`src/rtl/dt_vote_pkg.sv`:
```
// -----------------------------------------------------------------------------
// dt_vote_pkg
// Shared definitions for the decision-tree vote filter:
//   NUM_CLASSES     width of the one-hot decision vector
//   class_idx_t     3-bit class index
//   fill_state_e    window occupancy FSM states
//   is_onehot       true iff exactly one bit of a decision vector is set
//   onehot_to_index index of the lowest set bit of a decision vector
// -----------------------------------------------------------------------------
package dt_vote_pkg;

  localparam int NUM_CLASSES = 5;
  localparam int CLASS_W     = 3;

  typedef logic [CLASS_W-1:0] class_idx_t;

  // EMPTY: no samples, FILLING: 0 < fill < WIN, FULL: fill == WIN.
  typedef enum logic [1:0] {
    EMPTY   = 2'd0,
    FILLING = 2'd1,
    FULL    = 2'd2
  } fill_state_e;

  // Exactly one bit set: non-zero and clearing the lowest set bit leaves zero.
  function automatic logic is_onehot(input logic [NUM_CLASSES-1:0] d);
    logic [NUM_CLASSES-1:0] d_minus_1;
    d_minus_1 = d - NUM_CLASSES'(1);
    return (d != '0) && ((d & d_minus_1) == '0);
  endfunction

  // Scans from the top down so the lowest set bit wins; only meaningful
  // when the vector is one-hot.
  function automatic class_idx_t onehot_to_index(input logic [NUM_CLASSES-1:0] d);
    class_idx_t idx;
    idx = '0;
    for (int i = NUM_CLASSES - 1; i >= 0; i--) begin
      if (d[i]) idx = class_idx_t'(i);
    end
    return idx;
  endfunction

endpackage

```
`src/rtl/dt_vote_filter_if.sv`:
```
// -----------------------------------------------------------------------------
// dt_vote_filter_if
// Groups the two valid/ready streams of the vote filter:
//   input stream : in_valid, in_ready, in_decision (one-hot class vector)
//   output stream: out_valid, out_ready, out_class, out_onehot, out_votes,
//                  out_conf
// Modports:
//   master - the environment: classifier side producer and host side consumer
//   slave  - the filter itself
// -----------------------------------------------------------------------------
interface dt_vote_filter_if
  import dt_vote_pkg::*;
#(
  parameter int N_CLS = NUM_CLASSES,
  parameter int CNT_W = 5
);

  logic              in_valid;
  logic              in_ready;
  logic [N_CLS-1:0]  in_decision;

  logic              out_valid;
  logic              out_ready;
  class_idx_t        out_class;
  logic [N_CLS-1:0]  out_onehot;
  logic [CNT_W-1:0]  out_votes;
  logic              out_conf;

  modport master (
    output in_valid, in_decision, out_ready,
    input  in_ready, out_valid, out_class, out_onehot, out_votes, out_conf
  );

  modport slave (
    input  in_valid, in_decision, out_ready,
    output in_ready, out_valid, out_class, out_onehot, out_votes, out_conf
  );

endinterface

```
`src/rtl/dt_vote_argmax.sv`:
```
// -----------------------------------------------------------------------------
// dt_vote_argmax
// Combinational argmax over NUM_CLASSES vote counts. Ties resolve to the
// lowest class index.
// Ports:
//   counts   in   packed per-class vote counts, class 0 in the low slot
//   win_idx  out  index of the winning class
//   win_cnt  out  vote count of the winning class
// -----------------------------------------------------------------------------
module dt_vote_argmax
  import dt_vote_pkg::*;
#(
  parameter int CNT_W = 5
) (
  input  logic [NUM_CLASSES-1:0][CNT_W-1:0] counts,
  output class_idx_t                        win_idx,
  output logic [CNT_W-1:0]                  win_cnt
);

  // Strict '>' keeps the earlier (lower) index on equal counts.
  always_comb begin
    win_idx = '0;
    win_cnt = counts[0];
    for (int i = 1; i < NUM_CLASSES; i++) begin
      if (counts[i] > win_cnt) begin
        win_idx = class_idx_t'(i);
        win_cnt = counts[i];
      end
    end
  end

endmodule

```
`src/rtl/dt_vote_filter.sv`:
```
// -----------------------------------------------------------------------------
// dt_vote_filter
// Majority-vote smoother for the one-hot decisions of the decision-tree
// classifier. Keeps the last WIN valid decisions in a ring, tracks per-class
// vote counts, and publishes the winning class one cycle after each accepted
// valid decision. Non-one-hot decisions are dropped and counted.
// Ports:
//   CLK        in   clock, all state on the rising edge
//   RST        in   synchronous active-high reset (priority over clear)
//   clear      in   synchronous window flush; holds in_ready low
//   bus        slave modport: decision input stream and result output stream
//   fill       out  samples currently in the window (0..WIN)
//   err_count  out  saturating count of rejected (non-one-hot) decisions
// -----------------------------------------------------------------------------
module dt_vote_filter
  import dt_vote_pkg::*;
#(
  parameter int WIN   = 8,
  parameter int CNT_W = 5,
  parameter int ERR_W = 16
) (
  input  logic              CLK,
  input  logic              RST,
  input  logic              clear,
  dt_vote_filter_if.slave   bus,
  output logic [CNT_W-1:0]  fill,
  output logic [ERR_W-1:0]  err_count
);

  localparam int PTR_W = (WIN > 1) ? $clog2(WIN) : 1;

  typedef logic [NUM_CLASSES-1:0][CNT_W-1:0] cnt_vec_t;

  // Window state
  cnt_vec_t          cnt_q,   cnt_d;
  logic [CNT_W-1:0]  fill_q,  fill_d;
  logic [PTR_W-1:0]  wptr_q,  wptr_d;
  fill_state_e       state_q, state_d;
  class_idx_t        ring_q [WIN];
  logic              ring_we;

  // Output register
  logic                   out_valid_q,  out_valid_d;
  class_idx_t             out_class_q,  out_class_d;
  logic [NUM_CLASSES-1:0] out_onehot_q, out_onehot_d;
  logic [CNT_W-1:0]       out_votes_q,  out_votes_d;
  logic                   out_conf_q,   out_conf_d;

  logic [ERR_W-1:0]  err_q, err_d;

  // Per-cycle decode
  logic              in_ready;
  logic              accept;
  logic              sample_ok;
  logic              take;
  logic              reject;
  logic              evict;
  class_idx_t        in_cls;
  class_idx_t        evict_cls;
  class_idx_t        win_idx;
  logic [CNT_W-1:0]  win_cnt;
  logic [CNT_W:0]    twice_votes;

  // ---------------------------------------------------------------------------
  // Handshake and sample decode
  // ---------------------------------------------------------------------------
  // A new sample is only taken when the output slot is free or being drained
  // this cycle, and never during a flush.
  assign in_ready  = !clear && (!out_valid_q || bus.out_ready);
  assign accept    = bus.in_valid && in_ready;
  assign sample_ok = is_onehot(bus.in_decision);
  assign take      = accept && sample_ok;
  assign reject    = accept && !sample_ok;
  assign in_cls    = onehot_to_index(bus.in_decision);

  // Only a full window evicts; the oldest entry sits where the next write goes.
  assign evict     = take && (state_q == FULL);
  assign evict_cls = ring_q[wptr_q];

  // ---------------------------------------------------------------------------
  // Occupancy FSM: next-state
  // ---------------------------------------------------------------------------
  // NOTE: every always_comb output gets a default first, so no path can
  // leave it unassigned and infer a latch.
  always_comb begin
    state_d = state_q;
    unique case (state_q)
      EMPTY:   if (take) state_d = FILLING;
      FILLING: if (take && (fill_q == CNT_W'(WIN - 1))) state_d = FULL;
      FULL:    state_d = FULL;
      default: state_d = EMPTY;
    endcase
    if (clear) state_d = EMPTY;
  end

  // ---------------------------------------------------------------------------
  // Vote counters, fill and ring pointer
  // ---------------------------------------------------------------------------
  // NOTE: blocking assignments inside always_comb are evaluated in order, so
  // when the evicted class equals the incoming one the +1 and -1 cancel.
  always_comb begin
    cnt_d   = cnt_q;
    fill_d  = fill_q;
    wptr_d  = wptr_q;
    ring_we = 1'b0;
    if (take) begin
      cnt_d[in_cls] = cnt_d[in_cls] + CNT_W'(1);
      if (evict) cnt_d[evict_cls] = cnt_d[evict_cls] - CNT_W'(1);
      else       fill_d = fill_q + CNT_W'(1);
      wptr_d  = (wptr_q == PTR_W'(WIN - 1)) ? '0 : wptr_q + PTR_W'(1);
      ring_we = 1'b1;
    end
    if (clear) begin
      cnt_d   = '0;
      fill_d  = '0;
      wptr_d  = '0;
      ring_we = 1'b0;
    end
  end

  // Argmax runs on the post-update counts so the result reflects this sample.
  dt_vote_argmax #(
    .CNT_W (CNT_W)
  ) u_argmax (
    .counts  (cnt_d),
    .win_idx (win_idx),
    .win_cnt (win_cnt)
  );

  // Strict majority against the post-update fill: 2*votes > fill.
  assign twice_votes = {win_cnt, 1'b0};

  // ---------------------------------------------------------------------------
  // Output register and error counter
  // ---------------------------------------------------------------------------
  always_comb begin
    out_valid_d  = out_valid_q;
    out_class_d  = out_class_q;
    out_onehot_d = out_onehot_q;
    out_votes_d  = out_votes_q;
    out_conf_d   = out_conf_q;
    err_d        = err_q;

    if (take) begin
      out_valid_d  = 1'b1;
      out_class_d  = win_idx;
      out_onehot_d = NUM_CLASSES'(1) << win_idx;
      out_votes_d  = win_cnt;
      out_conf_d   = twice_votes > {1'b0, fill_d};
    end else if (bus.out_ready) begin
      out_valid_d = 1'b0;
    end

    // A flush discards any result the host has not taken yet.
    if (clear) out_valid_d = 1'b0;

    if (reject && (err_q != '1)) err_d = err_q + ERR_W'(1);
  end

  // ---------------------------------------------------------------------------
  // State registers
  // ---------------------------------------------------------------------------
  always_ff @(posedge CLK) begin
    if (RST) begin
      cnt_q        <= '0;
      fill_q       <= '0;
      wptr_q       <= '0;
      state_q      <= EMPTY;
      out_valid_q  <= 1'b0;
      out_class_q  <= '0;
      out_onehot_q <= '0;
      out_votes_q  <= '0;
      out_conf_q   <= 1'b0;
      err_q        <= '0;
    end else begin
      cnt_q        <= cnt_d;
      fill_q       <= fill_d;
      wptr_q       <= wptr_d;
      state_q      <= state_d;
      out_valid_q  <= out_valid_d;
      out_class_q  <= out_class_d;
      out_onehot_q <= out_onehot_d;
      out_votes_q  <= out_votes_d;
      out_conf_q   <= out_conf_d;
      err_q        <= err_d;
    end
  end

  // NOTE: the ring has no reset; an entry is only read for eviction once the
  // FSM is FULL, by which point every slot has been written since the last
  // reset or flush.
  always_ff @(posedge CLK) begin
    if (ring_we) ring_q[wptr_q] <= in_cls;
  end

  // ---------------------------------------------------------------------------
  // Port drive
  // ---------------------------------------------------------------------------
  assign bus.in_ready   = in_ready;
  assign bus.out_valid  = out_valid_q;
  assign bus.out_class  = out_class_q;
  assign bus.out_onehot = out_onehot_q;
  assign bus.out_votes  = out_votes_q;
  assign bus.out_conf   = out_conf_q;
  assign fill           = fill_q;
  assign err_count      = err_q;

endmodule

```
`src/flat_wrapper.sv`:
```
// flat-port wrapper written by rule: the top's interface ports become plain ports
module dt_vote_filter_flat import dt_vote_pkg::*;
#(
  parameter int WIN   = 8,
  parameter int CNT_W = 5,
  parameter int ERR_W = 16
)
  (CLK, RST, clear, fill, err_count, bus_in_valid, bus_in_decision, bus_out_ready, bus_in_ready, bus_out_valid, bus_out_class, bus_out_onehot, bus_out_votes, bus_out_conf);
  dt_vote_filter_if #(.N_CLS(NUM_CLASSES), .CNT_W(CNT_W)) bus_i ();
  input  logic CLK;
  input  logic RST;
  input  logic clear;
  output logic [CNT_W-1:0] fill;
  output logic [ERR_W-1:0] err_count;
  input wire logic [$bits(bus_i.in_valid)-1:0] bus_in_valid;
  input wire logic [$bits(bus_i.in_decision)-1:0] bus_in_decision;
  input wire logic [$bits(bus_i.out_ready)-1:0] bus_out_ready;
  output wire logic [$bits(bus_i.in_ready)-1:0] bus_in_ready;
  output wire logic [$bits(bus_i.out_valid)-1:0] bus_out_valid;
  output wire logic [$bits(bus_i.out_class)-1:0] bus_out_class;
  output wire logic [$bits(bus_i.out_onehot)-1:0] bus_out_onehot;
  output wire logic [$bits(bus_i.out_votes)-1:0] bus_out_votes;
  output wire logic [$bits(bus_i.out_conf)-1:0] bus_out_conf;
  assign bus_i.in_valid = bus_in_valid;
  assign bus_i.in_decision = bus_in_decision;
  assign bus_i.out_ready = bus_out_ready;
  assign bus_in_ready = bus_i.in_ready;
  assign bus_out_valid = bus_i.out_valid;
  assign bus_out_class = bus_i.out_class;
  assign bus_out_onehot = bus_i.out_onehot;
  assign bus_out_votes = bus_i.out_votes;
  assign bus_out_conf = bus_i.out_conf;
  dt_vote_filter #(.WIN(WIN), .CNT_W(CNT_W), .ERR_W(ERR_W)) u_core (.CLK(CLK), .RST(RST), .clear(clear), .bus(bus_i), .fill(fill), .err_count(err_count));
endmodule
```
`config.mk`:
```
export PLATFORM = asap7
export DESIGN_NAME = dt_vote_filter_flat
export DESIGN_NICKNAME = d
export VERILOG_FILES = /design/src/rtl/dt_vote_pkg.sv /design/src/rtl/dt_vote_filter_if.sv /design/src/rtl/dt_vote_argmax.sv /design/src/rtl/dt_vote_filter.sv /design/src/flat_wrapper.sv
export SDC_FILE = /design/constraint.sdc
export NUM_CORES = 1
export LEC_CHECK = 0
export ABC_AREA = 1
export BUFFER_PORTS_ARGS = -buffer_cell BUFx3_ASAP7_75t_R
export CORE_UTILIZATION = 55
export CORNER = BC
export CTS_BUF_LIST = BUFx2_ASAP7_75t_R
export CTS_CLUSTER_DIAMETER = 40
export DETAILED_ROUTE_END_ITERATION = 10
export PLACE_DENSITY = 0.87
export SYNTH_ARGS = -nofsm -noshare
export SYNTH_HDL_FRONTEND = slang
export SYNTH_SLANG_ARGS = --single-unit
```
`constraint.sdc`:
```
# times in ps, capacitances in fF
create_clock -name CLK -period 1860 [get_ports CLK]
set_input_delay 0 -clock CLK [delete_from_list [all_inputs] [get_ports CLK]]
set_output_delay 0 -clock CLK [all_outputs]
set_load 1 [all_outputs]
```
Yosys cells after proc, flatten, opt, wreduce, memory -nomap -nowiden
Memories as Yosys holds them, arrays and structs flattened. A register that Yosys moved wholly into a read port is not among the register bits.
Index checks and enable logic that the tools add are counted.
{ "classes": {"n_reduce_logical": 20, "n_eq_ne": 7, "add_sub_neg": 6, "mux": 41, "magnitude_cmp": 9, "shifts": 1, "bitwise_logic": 1} }
{ "ops": {"columns": ["cell", "count"], "rows": [
  ["25-bit two-way mux", 3],
  ["5-bit two-way mux", 11],
  ["25-bit bitwise mux", 2],
  ["3-bit two-way mux", 11],
  ["5-bit binary-select mux with 3-bit select", 2],
  ["5-bit demux with 3-bit select", 2],
  ["5-bit > comparator", 4],
  ["16-bit by 1-bit adder with 16-bit output, second input constant", 1],
  ["16-bit inequality test, second input constant", 1],
  ["5-bit by 1-bit adder with 5-bit output, second input constant", 2],
  ["1-bit logical AND", 10],
  ["5-bit by 1-bit subtractor with 5-bit output, second input constant", 2],
  ["3-bit by 4-bit less-than comparator with 1-bit output, second input constant", 2],
  ["1-bit two-way mux", 7],
  ["3-bit by 1-bit greater-or-equal comparator with 1-bit output, second input constant", 2],
  ["6-bit by 5-bit > comparator with 1-bit output", 1],
  ["2-bit one-hot mux with 3 select lines", 1],
  ["5-bit bitwise AND", 1],
  ["5-bit by 3-bit equality test with 1-bit output, second input constant", 1],
  ["5-bit zero test", 1],
  ["5-bit nonzero test", 1],
  ["1-bit by 3-bit left shift with 5-bit output, first input constant", 1],
  ["2-bit two-way mux", 2],
  ["2-bit by 1-bit inequality test with 1-bit output, second input constant", 2],
  ["10 further kinds", 12]
]} }
{ "totals": {"inputBits": 10, "n_memories": 1, "word_cells": 100, "register_bits": 66, "mem_bits_rw": 24} }
{ "mem_list": {"columns": ["name", "words", "width", "rd", "rd_ports_with_merged_regs", "write_ports", "line_no", "text"], "rows": [
  ["u_core.ring_q", 8, 3, 1, 1, 1, "dt_vote_filter.sv:39", "class_idx_t ring_q [WIN];"]
]} }

Longest topological paths before layout
Gate-level depths: netlist of the first run.
{ "depth": {"depth_word": 26, "mapped_depth": 44} }

Modules after synthesis
From an unflattened synthesis of the first run, not the netlist that was laid out.
{ "hier_totals": {"hier_cells": 1009, "area_unflattened_um2": 114.847} }
{ "modules_own_cells": {"columns": ["mod", "area_each_um2", "instances", "cells_each"], "rows": [
  ["dt_vote_filter", 93.152, 1, 801],
  ["dt_vote_argmax", 21.695, 1, 208]
]} }

Worst setup path after synthesis of the first run
OpenSTA, ideal clock, no wires.
{ "synth_timing": {"path_kind": "flip-flop to flip-flop", "from": "reg (tool-made name)", "to": "reg u_core.out_onehot_q[1] (netlist: u_core.bus.out_onehot[1])", "path_stages_with_launch": 42, "setup_slack_ps": 1134.5, "arrival_ps": 710.5, "synth_period_minus_slack_ps": 725.5, "setup_time_ps": 15.0, "n_path_buf": 3, "cell_sequence": "DFFHQNx1 INVx1 AO21x1 AO21x1 AO21x1 NAND2x2 INVx2 OR3x1 BUFx3 INVx1 OAI21x1 INVx1 NOR2x1 NAND2x2 NOR2x2 NAND2x1 XNOR2x2 AOI21x1 [6 not listed] OAI21x1 OAI21x1 OAI21x1 NAND2x2 AOI21x1 AOI21x1 BUFx4f NAND2x2 NOR2x1 OAI21x1 NAND2x1 NAND3x1 NAND2x2 NOR2x2 NAND2x1 NOR2x1 AO21x1 AND2x2"} }
{ "synth_lines": {"columns": ["element", "line_no", "text"], "rows": [
  ["end signal, assigned", "dt_vote_filter.sv:182", "out_onehot_q <= out_onehot_d;"],
  ["end, declared", "dt_vote_filter.sv:45", "logic [NUM_CLASSES-1:0] out_onehot_q, out_onehot_d;"]
]} }

==> impl_metrics.tcl, run 1 <==
set metrics [dict create \
    status "finished, final reports clean" \
    n_antenna_cell 0 \
    clock_latency_ps 55 \
    cts_buffer_depth 2 \
    worst_pin_slew_ps 136 \
    routed_wl_mm 2.37 \
    leakage_nw 80.0 \
    slew_viol_final 0 \
    die_w_um 16.4 \
    drt-initial-drc-count 171 \
    worst_ep_arrival_time_ps 913 \
    clkSlewWorstSetupHoldPaths_ps 40 \
    synthesis.area_um2 115 \
    hold_violations 0 \
    dpl_cell_area_um2 119 \
    drv_cap 0 \
    final_area_um2 122 \
    fin_crit_sh 0.467 \
    netlist_instances 1046 \
    yosysMostFrequentCell "INVx1" \
    cp_max_fo 13 \
    remaining_drc_errors 0 \
    syn-num-nets 1056 \
    drive_above_1_share 0.184 \
    hold-worst-slack_ps 4.56 \
    port-buffer-count 46 \
    placedCellCount 1170 \
    cts_setup_buffers 0 \
    synthTopCellsByCount "INVx1 (182), NOR2x1 (142), AO21x1 (96), AOI21x1 (96)" \
    ys.flop_type "DFFHQNx1" \
    postRouteAntennaNets 0 \
    start_util 0.557 \
    wl_m2_um 885 \
    clock-sinks 92 \
    end_kind "flop" \
    synth_cell_types 39 \
    synth.top_cell.area_share 0.234 \
    core_area_um2 206 \
    rsz0062_at_grt "no" \
    synth_area_leaders "DFFHQNx1 (23%), NOR2x1 (11%), AOI21x1 (9.8%), OAI21x1 (9.4%), AO21x1 (7.3%)" \
    synth_largest_area_cell "DFFHQNx1" \
    slowest_stage "DFFHQNx1" \
    ys_ff_latch 92 \
    vias_per_cell 7.37 \
    post-route-min-period_ps 868 \
    path_class "reg2reg" \
    cts_buffers 9 \
    wl_m4_um 256 \
    routedWlPerCell_um 1.97 \
    hpwl_mm 1.87 \
    vias 8836 \
    grt_pass1_vias 8094 \
    drt_first_pass_iters 4 \
    synthToLayoutAreaGrowth_pct 6.70 \
    gp_congestion 0.630 \
    hold_path_class "in2reg" \
    whs_path_depth 3 \
    cp.required_ps 1905 \
    slew_headroom 0.574 \
    io_pins 47 \
    fin_cells 1199 \
    ctsRootBufferMaster "BUFx2" \
    r2r_slack_ps 992 \
    reg2reg_to "u_core.bus.out_onehot[2]" \
    grt-ovfl-total 0 \
    ir_drop_mv 0.574 \
    ys_seq_area_frac 0.234 \
    powerDensity_nw_per_um2 1570 \
    power_mw 0.192 \
    synth-async-reset-ratio 0 \
    design.die.area_um2 270 \
    setup_tns_ps 0 \
    reg2regPathDepth 40 \
    fmax_ghz 1.15 \
    yosysWarningCount 1 \
    grt_use_total 0.109 \
    start_kind "flop" \
    cts_tree "done" \
    die_h_um 16.4 \
    slowest_delay_ps 69 \
    fin_skew_ps 6.28 \
    setup_viol_count_final 0 \
    grt_pass1_wl_mm 3.84 \
    layout.nets 1098 \
    synth.avg_cell_area_um2 0.109 \
    wl_m3_mm 1.17 \
    grt_max_degree 42 \
    crit_end "u_core.bus.out_onehot[2]" \
    rows 53 \
    cpMostUsedCell "NAND2x1" \
    htreeDepth 3 \
]
cells in the final DEF (no fill, tap or decap), types with 10 or more instances in the layout:
cell      netlist  final
AND3x1         39     39
NOR2x1        142    142
AO221x1        16     16
NAND2x1        81     81
AOI21x1        96     96
OAI21x1        92     92
AO21x1         96     96
BUFx2          21     22
OA21x2         24     24
NAND3x1        28     28
NOR3x1         11     11
NAND2x2        10     10
AND2x2         58     58
INVx1         182    182
BUFx3           6     47
DFFHQNx1       92     92
worst min path at each step:
stage / startpoint / end / slack, ps
6_report: bus_in_decision[0] / u_core.ring_q[2][0] / 5
5_1_grt: bus_in_decision[0] / u_core.ring_q[2][0] / 4
4_1_cts: bus_in_decision[0] / u_core.ring_q[2][0] / 3
3_5_place_dp: bus_out_ready / u_core.bus.out_valid / 24
3_3_place_gp: bus_out_ready / u_core.bus.out_valid / 24
2_1_floorplan: bus_out_ready / u_core.bus.out_valid / 12
per-stage QoR:
step	utilization	setup WS, ps
finish	0.594	992
global route	0.594	956
CTS	0.594	1000
detailed placement	0.581	1001
global placement	0.581	1017
floorplan	-	1134
timing repair:
action / in CTS / in global routing
hold buffers: 13 / 0
hold endpoints to repair: 29 / 0
resized for setup: 0 / 0
sequential cells by signal, summed over array words and instances, names as in the netlist, 3 cells and up, named ones only:
signal	flops
u_core.wptr_q	3
u_core.bus.out_votes	5
u_core.ring_q	24
u_core.bus.out_onehot	5
u_core.err_count	16
u_core.cnt_q	25
u_core.fill	5
cell type report:
| type | instances | area, µm² |
|---|---|---|
| flip-flops and latches | 92 | 26.8 |
| well taps | 106 | 3.09 |
| inverters | 191 | 8.56 |
| multi-input cells | 734 | 76.8 |
| fillers | 1028 | 83.4 |
| clock buffers | 9 | 0.656 |
| repair buffers | 60 | 5.06 |
| clock inverters | 7 | 1.18 |
per-layer routing:
layer / GRT usage / share of wire / up-vias
M4: 0.0205 / 0.11 / 63
M1: - / - / 3485
M6: 0 / 0.00042 / 0
M5: 0.0216 / 0.021 / 5
M2: 0.262 / 0.37 / 4716
M7: 0 / 0 / -
M3: 0.224 / 0.50 / 567
critical path, delay by kind of cell (launching register included):
family	cells	cell delay, ps
compound gates	11	244
xor+xnor	1	23
buf+inv	6	114
flops	1	69
simple gates	22	393
cell families (layout without fill, tap and decap cells):
family / count (synthesis) / count (layout) / synth area share
fa+ha+maj: 1 / 1 / 0.00115
xor+xnor: 10 / 10 / 0.0141
flops: 92 / 92 / 0.234
simple gates: 386 / 386 / 0.333
compound gates: 337 / 337 / 0.322
buf+inv: 220 / 267 / 0.0950
power by group:
| group | internal (mW) | switching, mW | total (mW) |
|---|---|---|---|
| Clock | 0.0107 | 0.0314 | 0.0421 |
| Sequential | 0.0763 | 0.00117 | 0.0775 |
| Combinational | 0.0246 | 0.0476 | 0.0723 |
| Total | 0.112 | 0.0802 | 0.192 |
(Power assumes the default switching activity.)
==> run 2: changes to the inputs <==
--- a/config.mk
+++ b/config.mk
@@ -5,7 +5,7 @@
 export SDC_FILE = /design/constraint.sdc
 export NUM_CORES = 1
 export LEC_CHECK = 0
-export ABC_AREA = 1
+export ABC_AREA = 0
 export BUFFER_PORTS_ARGS = -buffer_cell BUFx3_ASAP7_75t_R
 export CORE_UTILIZATION = 55
 export CORNER = BC
==> constraint.sdc (replaced) <==
# times in ps, capacitances in fF
create_clock -name CLK -period 870 [get_ports CLK]
set_input_delay 0 -clock CLK [delete_from_list [all_inputs] [get_ports CLK]]
set_output_delay 0 -clock CLK [all_outputs]
set_load 1 [all_outputs]
==> impl_metrics.tcl, run 2 <==
set metrics [dict create \
    yosysWarningCount 1 \
    cts_buffer_depth 2 \
    fin_skew_ps 7.48 \
    routedWlPerCell_um 2.42 \
    hp-start "RST" \
    layout_commonest_cell "DFFHQNx1" \
    port-buffer-count 46 \
    io_pins 47 \
    cp_max_fo 24 \
    grt_use_total 0.115 \
    synth_cell_types 48 \
    rsz0062_at_grt "no" \
    final_area_um2 113 \
    synthToLayoutAreaGrowth_pct 5.52 \
    ys_seq_area_frac 0.250 \
    worst_ep_arrival_time_ps 861 \
    synth_compound_area_frac 0.315 \
    grt_pass1_wl_mm 3.89 \
    postRouteAntennaNets 0 \
    ys.flop_type "DFFHQNx1" \
    grt_pass1_vias 7843 \
    synth-async-reset-ratio 0 \
    synth_comb_area_leader "simple AND/OR/NAND/NOR gates" \
    end_kind "flop" \
    synth_xor_area_frac 0.0374 \
    setup_viol_count_final 0 \
    status "finished, final reports clean" \
    netlist_instances 905 \
    gp_congestion 0.636 \
    synthTopCellsByCount "DFFHQNx1 (92), INVx1 (87), AO21x1 (72), NOR2x1 (72), NAND2x1 (68)" \
    powerDensity_nw_per_um2 3530 \
    hold_path_class "in2reg" \
    synth.top_cell.area_share 0.250 \
    clock_latency_ps 55 \
    final_cell_mix "DFFHQNx1 (92), INVx1 (87), NOR2x1 (72), AO21x1 (72), NAND2x1 (68)" \
    whs_path_depth 5 \
    placedCellCount 1012 \
    cp.required_ps 913 \
    start_util 0.559 \
    layout.nets 942 \
    synthSimpleGateAreaFrac 0.322 \
    cts_tree "done" \
    vias_per_cell 8.52 \
    fin_cells 1039 \
    hpwl_mm 1.87 \
    synth_area_leaders "DFFHQNx1 (25%), AO21x1 (5.9%), NOR2x1 (5.9%), NAND2x1 (5.5%), AND2x2 (5.1%)" \
    ctsRootBufferMaster "BUFx2" \
    clkSlewWorstSetupHoldPaths_ps 38 \
    syn-num-nets 915 \
    drv_cap 0 \
    cts_buffers 9 \
    routed_wl_mm 2.51 \
    path_class "reg2reg" \
    remaining_drc_errors 0 \
    slew_headroom 0.472 \
    slew_viol_final 0 \
    largest_reg_flops 25 \
    fmax_ghz 1.22 \
    worst_pin_slew_ps 169 \
    reg2regPathDepth 27 \
    synth_fa_ha_area_frac 0.00245 \
    die_w_um 16.0 \
    n_antenna_cell 0 \
    htreeDepth 3 \
    vias 8850 \
    synth_largest_area_cell "DFFHQNx1" \
    leakage_nw 75.8 \
    start_kind "flop" \
    clock-sinks 92 \
    design.die.area_um2 255 \
    drive_above_1_share 0.315 \
    hold_violations 0 \
    dpl_cell_area_um2 111 \
    grt-ovfl-total 0 \
    fin_crit_sh 0.939 \
    post-route-min-period_ps 817 \
    synth.avg_cell_area_um2 0.118 \
    rows 51 \
    setup_tns_ps 0 \
    core_area_um2 192 \
    yosysMostFrequentCell "DFFHQNx1" \
    regMostFlops "u_core.cnt_q" \
    ir_drop_mv 1.05 \
    grt_max_degree 35 \
    drt_first_pass_iters 6 \
    drt-initial-drc-count 263 \
    die_h_um 16.0 \
    ys_ff_latch 92 \
    synthesis.area_um2 107 \
]
[run 2: cell types whose count changed after synthesis, sizes merged, moves of 27 or more]
| cell | change |
|---|---|
| AOI21 | -72 |
| NOR2 | -76 |
| OAI21 | -70 |
| OA211 | +30 |
| OR3 | +51 |
| INV | -104 |
| OR2 | +27 |
[run 2: path summary, 6_finish.rpt]
path                              endpoint  slack, ps
setup / recovery  u_core.bus.out_onehot[1]         53
hold / removal            u_core.wptr_q[0]          6
setup reg to reg  u_core.bus.out_onehot[1]         53
hold reg to reg   u_core.bus.out_onehot[4]         44
[run 2: metrics by stage]
step	util	hold slack, ps	total power [mW]	setup WS (ps)
after floorplan	-	6.93	0.303	124
after global placement	0.576	23.9	0.312	79.0
after detailed placement	0.576	24.1	0.313	68.4
after CTS	0.590	2.31	0.396	64.1
after global routing	0.590	2.99	0.408	30.6
final	0.590	5.71	0.399	52.7
[run 2: what timing repair did]
action                     in CTS  in global routing
hold buffers                   11                  0
setup endpoints to repair       0                  0
setup buffers                   0                  0
resized for setup               0                  0
hold endpoints to repair       26                  0
[run 2: final cells by class]
| type | instances | area, µm² |
|---|---|---|
| Clock buffer | 10 | 0.729 |
| Clock inverter | 6 | 1.05 |
| Tap cell | 102 | 2.97 |
| Fill cell | 956 | 78.7 |
| Sequential cell | 92 | 26.8 |
| Inverter | 87 | 3.81 |
| Multi-Input combinational cell | 681 | 72.6 |
| Timing Repair Buffer | 61 | 5.18 |
[run 2: kinds of logic (layout without fill, tap and decap cells)]
family                   after synthesis  after routing
AO/OA/AOI/OAI                        279            279
buffers and inverters                132            164
XOR/XNOR                              25             25
adder cells (fa/ha/maj)                2              2
AND/OR/NAND/NOR                      375            375
flip-flops                            92             92
[run 2: critical path, stage by stage, from the launching register on]
cell	delay, ps
DFFHQNx1	41
BUFx3	31
NAND2x1	8
OA211x2	28
OR3x1	26
OA211x2	39
OA211x2	32
OA31x2	20
OR5x1	40
NOR3x1	19
XNOR2x2	38
AO21x1	29
AND2x2	21
OA21x2	25
AOI21x1	27
OA211x2	26
AO221x1	28
AOI21x1	31
AO32x2	46
AO221x1	27
AO22x2	29
OR2x2	26
AOI221x1	14
AOI221x1	46
NOR2x2	36
AND2x4	23
AND4x1	22
OA21x2	16
[run 2: per-layer routing]
layer,up-vias,wire length (µm),track usage
M7,-,1,0
M6,2,3,0.00122
M5,6,69,0.0273
M4,83,299,0.0280
M3,713,1280,0.245
M2,4768,862,0.256
M1,3278,-,-
[run 2: power breakdown]
group          switching (mW)  internal, mW  leakage (nW)  total [mW]
combinational          0.0827        0.0601          60.5       0.143
sequential            0.00338         0.165          14.3       0.168
clock                  0.0651        0.0229         0.992      0.0880
total                   0.151         0.248          75.8       0.399
==> run 3: changes to the inputs <==
--- a/config.mk
+++ b/config.mk
@@ -7,12 +7,12 @@
 export LEC_CHECK = 0
 export ABC_AREA = 0
 export BUFFER_PORTS_ARGS = -buffer_cell BUFx3_ASAP7_75t_R
-export CORE_UTILIZATION = 55
+export CORE_UTILIZATION = 50
 export CORNER = BC
 export CTS_BUF_LIST = BUFx2_ASAP7_75t_R
 export CTS_CLUSTER_DIAMETER = 40
 export DETAILED_ROUTE_END_ITERATION = 10
-export PLACE_DENSITY = 0.87
+export PLACE_DENSITY = 0.81
 export SYNTH_ARGS = -nofsm -noshare
 export SYNTH_HDL_FRONTEND = slang
 export SYNTH_SLANG_ARGS = --single-unit
==> impl_metrics.tcl, run 3 (synthesized netlist as in run 2, its figures left out) <==
set metrics [dict create \
    placedCellCount 1016 \
    port-buffer-count 46 \
    clock-sinks 92 \
    cp_max_fo 24 \
    setup_viol_count_final 0 \
    drt_first_pass_iters 4 \
    cts_setup_buffers 0 \
    drt-initial-drc-count 281 \
    worst_pin_slew_ps 170 \
    path_class "reg2reg" \
    layout.nets 943 \
    hold_path_class "in2reg" \
    ctsRootBufferMaster "BUFx2" \
    grt_pass1_vias 7632 \
    multi_input_area_um2 72.6 \
    slowest_stage "AO32x2" \
    n_antenna_cell 0 \
    final_cell_mix "DFFHQNx1 (92), INVx1 (87), NOR2x1 (72), AO21x1 (72), NAND2x1 (68)" \
    design.die.area_um2 277 \
    cpMostUsedCell "OA211x2" \
    place_ws_ps 66.8 \
    status "finished, final reports clean" \
    grt_use_total 0.106 \
    ff_latch_area_um2 26.8 \
    htreeDepth 3 \
    slew_headroom 0.470 \
    core_area_um2 209 \
    fin_cells 1044 \
    power_mw 0.402 \
    dpl_cell_area_um2 111 \
    worst_ep_arrival_time_ps 861 \
    routed_wl_mm 2.48 \
    powerDensity_nw_per_um2 3550 \
    post-route-min-period_ps 817 \
    setup_tns_ps 0 \
    end_kind "flop" \
    vias_per_cell 8.37 \
    clock_latency_ps 55 \
    final_area_um2 113 \
    drv_cap 0 \
    gp_congestion 0.637 \
    cts_buffers 9 \
    cp.required_ps 914 \
    hold_violations 0 \
    rows 53 \
    grt_max_degree 35 \
    drive_above_1_share 0.316 \
    rsz0062_at_grt "no" \
    slew_viol_final 0 \
    cts_tree "done" \
    synthToLayoutAreaGrowth_pct 5.59 \
    start_util 0.514 \
    cts_buffer_depth 2 \
    die_w_um 16.6 \
    routedWlPerCell_um 2.37 \
    io_pins 47 \
    layout_commonest_cell "DFFHQNx1" \
    vias 8742 \
    leakage_nw 75.9 \
    start_kind "flop" \
    remaining_drc_errors 0 \
    postRouteAntennaNets 0 \
    hpwl_mm 1.87 \
    whs_path_depth 5 \
    ir_drop_mv 1.09 \
    fmax_ghz 1.22 \
    fin_crit_sh 0.939 \
    grt-ovfl-total 0 \
    clkSlewWorstSetupHoldPaths_ps 38 \
    fin_skew_ps 6.07 \
    grt_pass1_wl_mm 3.87 \
    slowest_delay_ps 46 \
    worst_slack_ps 52.8 \
    die_h_um 16.6 \
    reg2regPathDepth 27 \
    largest_reg_flops 25 \
    regMostFlops "u_core.cnt_q" \
    fill_cells 1065 \
]
## run 3: cell types whose count changed in the layout (fill, tap and decap cells not counted)
cell       previous run  this run
CKINVDCx8             1         0
INVx3                 1         0
INVx6                 2         0
INVx4                 0         1
INVx8                 0         3
INVx2                 0         1
## run 3: metal layers
| layer | wire length (µm) | GRT usage | vias up |
|---|---|---|---|
| M6 | 0 | 0 | 0 |
| M7 | 0 | 0 | - |
| M2 | 890 | 0.248 | 4730 |
| M3 | 1220 | 0.217 | 663 |
| M4 | 314 | 0.0280 | 69 |
| M5 | 55 | 0.0219 | 0 |
| M1 | - | - | 3280 |
## run 3: power by group
part           total [mW]  switching [mW]  internal, mW  leakage (nW)
Clock              0.0908          0.0678        0.0230          1.06
Sequential          0.168         0.00331         0.165          14.3
Combinational       0.143          0.0831        0.0602          60.5
## run 3: repair_timing
action / CTS / global route
resized for setup: 0 / 0
endpoints found under the hold margin: 27 / 0
hold buffers: 12 / 0
## run 3: final cells by class
class,count,area share
flip-flops and latches,92,0.237
clock buffers,9,0.00580
repair buffers,62,0.0464
inverters,87,0.0336
clock inverters,7,0.00889
multi-input cells,681,0.641
well taps,106,0.0273
## run 3: per-stage QoR
stage	utilization	hold slack [ps]
5_1_grt	0.543	2.38
3_5_place_dp	0.530	24.6
3_3_place_gp	0.530	24.0
6_report	0.543	3.81
2_1_floorplan	-	6.93
4_1_cts	0.543	2.11
## run 3: final timing paths
check / from / end / slack (ps)
worst min-delay path: RST / u_core.wptr_q[0] / 4
worst min register to register: u_core.state_q[1] / u_core.state_q[0] / 38
worst max-delay path: flop / u_core.bus.out_onehot[1] / 53
worst max register to register: flop / u_core.bus.out_onehot[1] / 53
## run 3: critical path, delay by kind of cell (launching register included)
family	cells	cell delay, ps
AOI/OAI and AO/OA	16	460
buffers and inverters	1	31
DFF	1	41
and+or+nand+nor	10	263
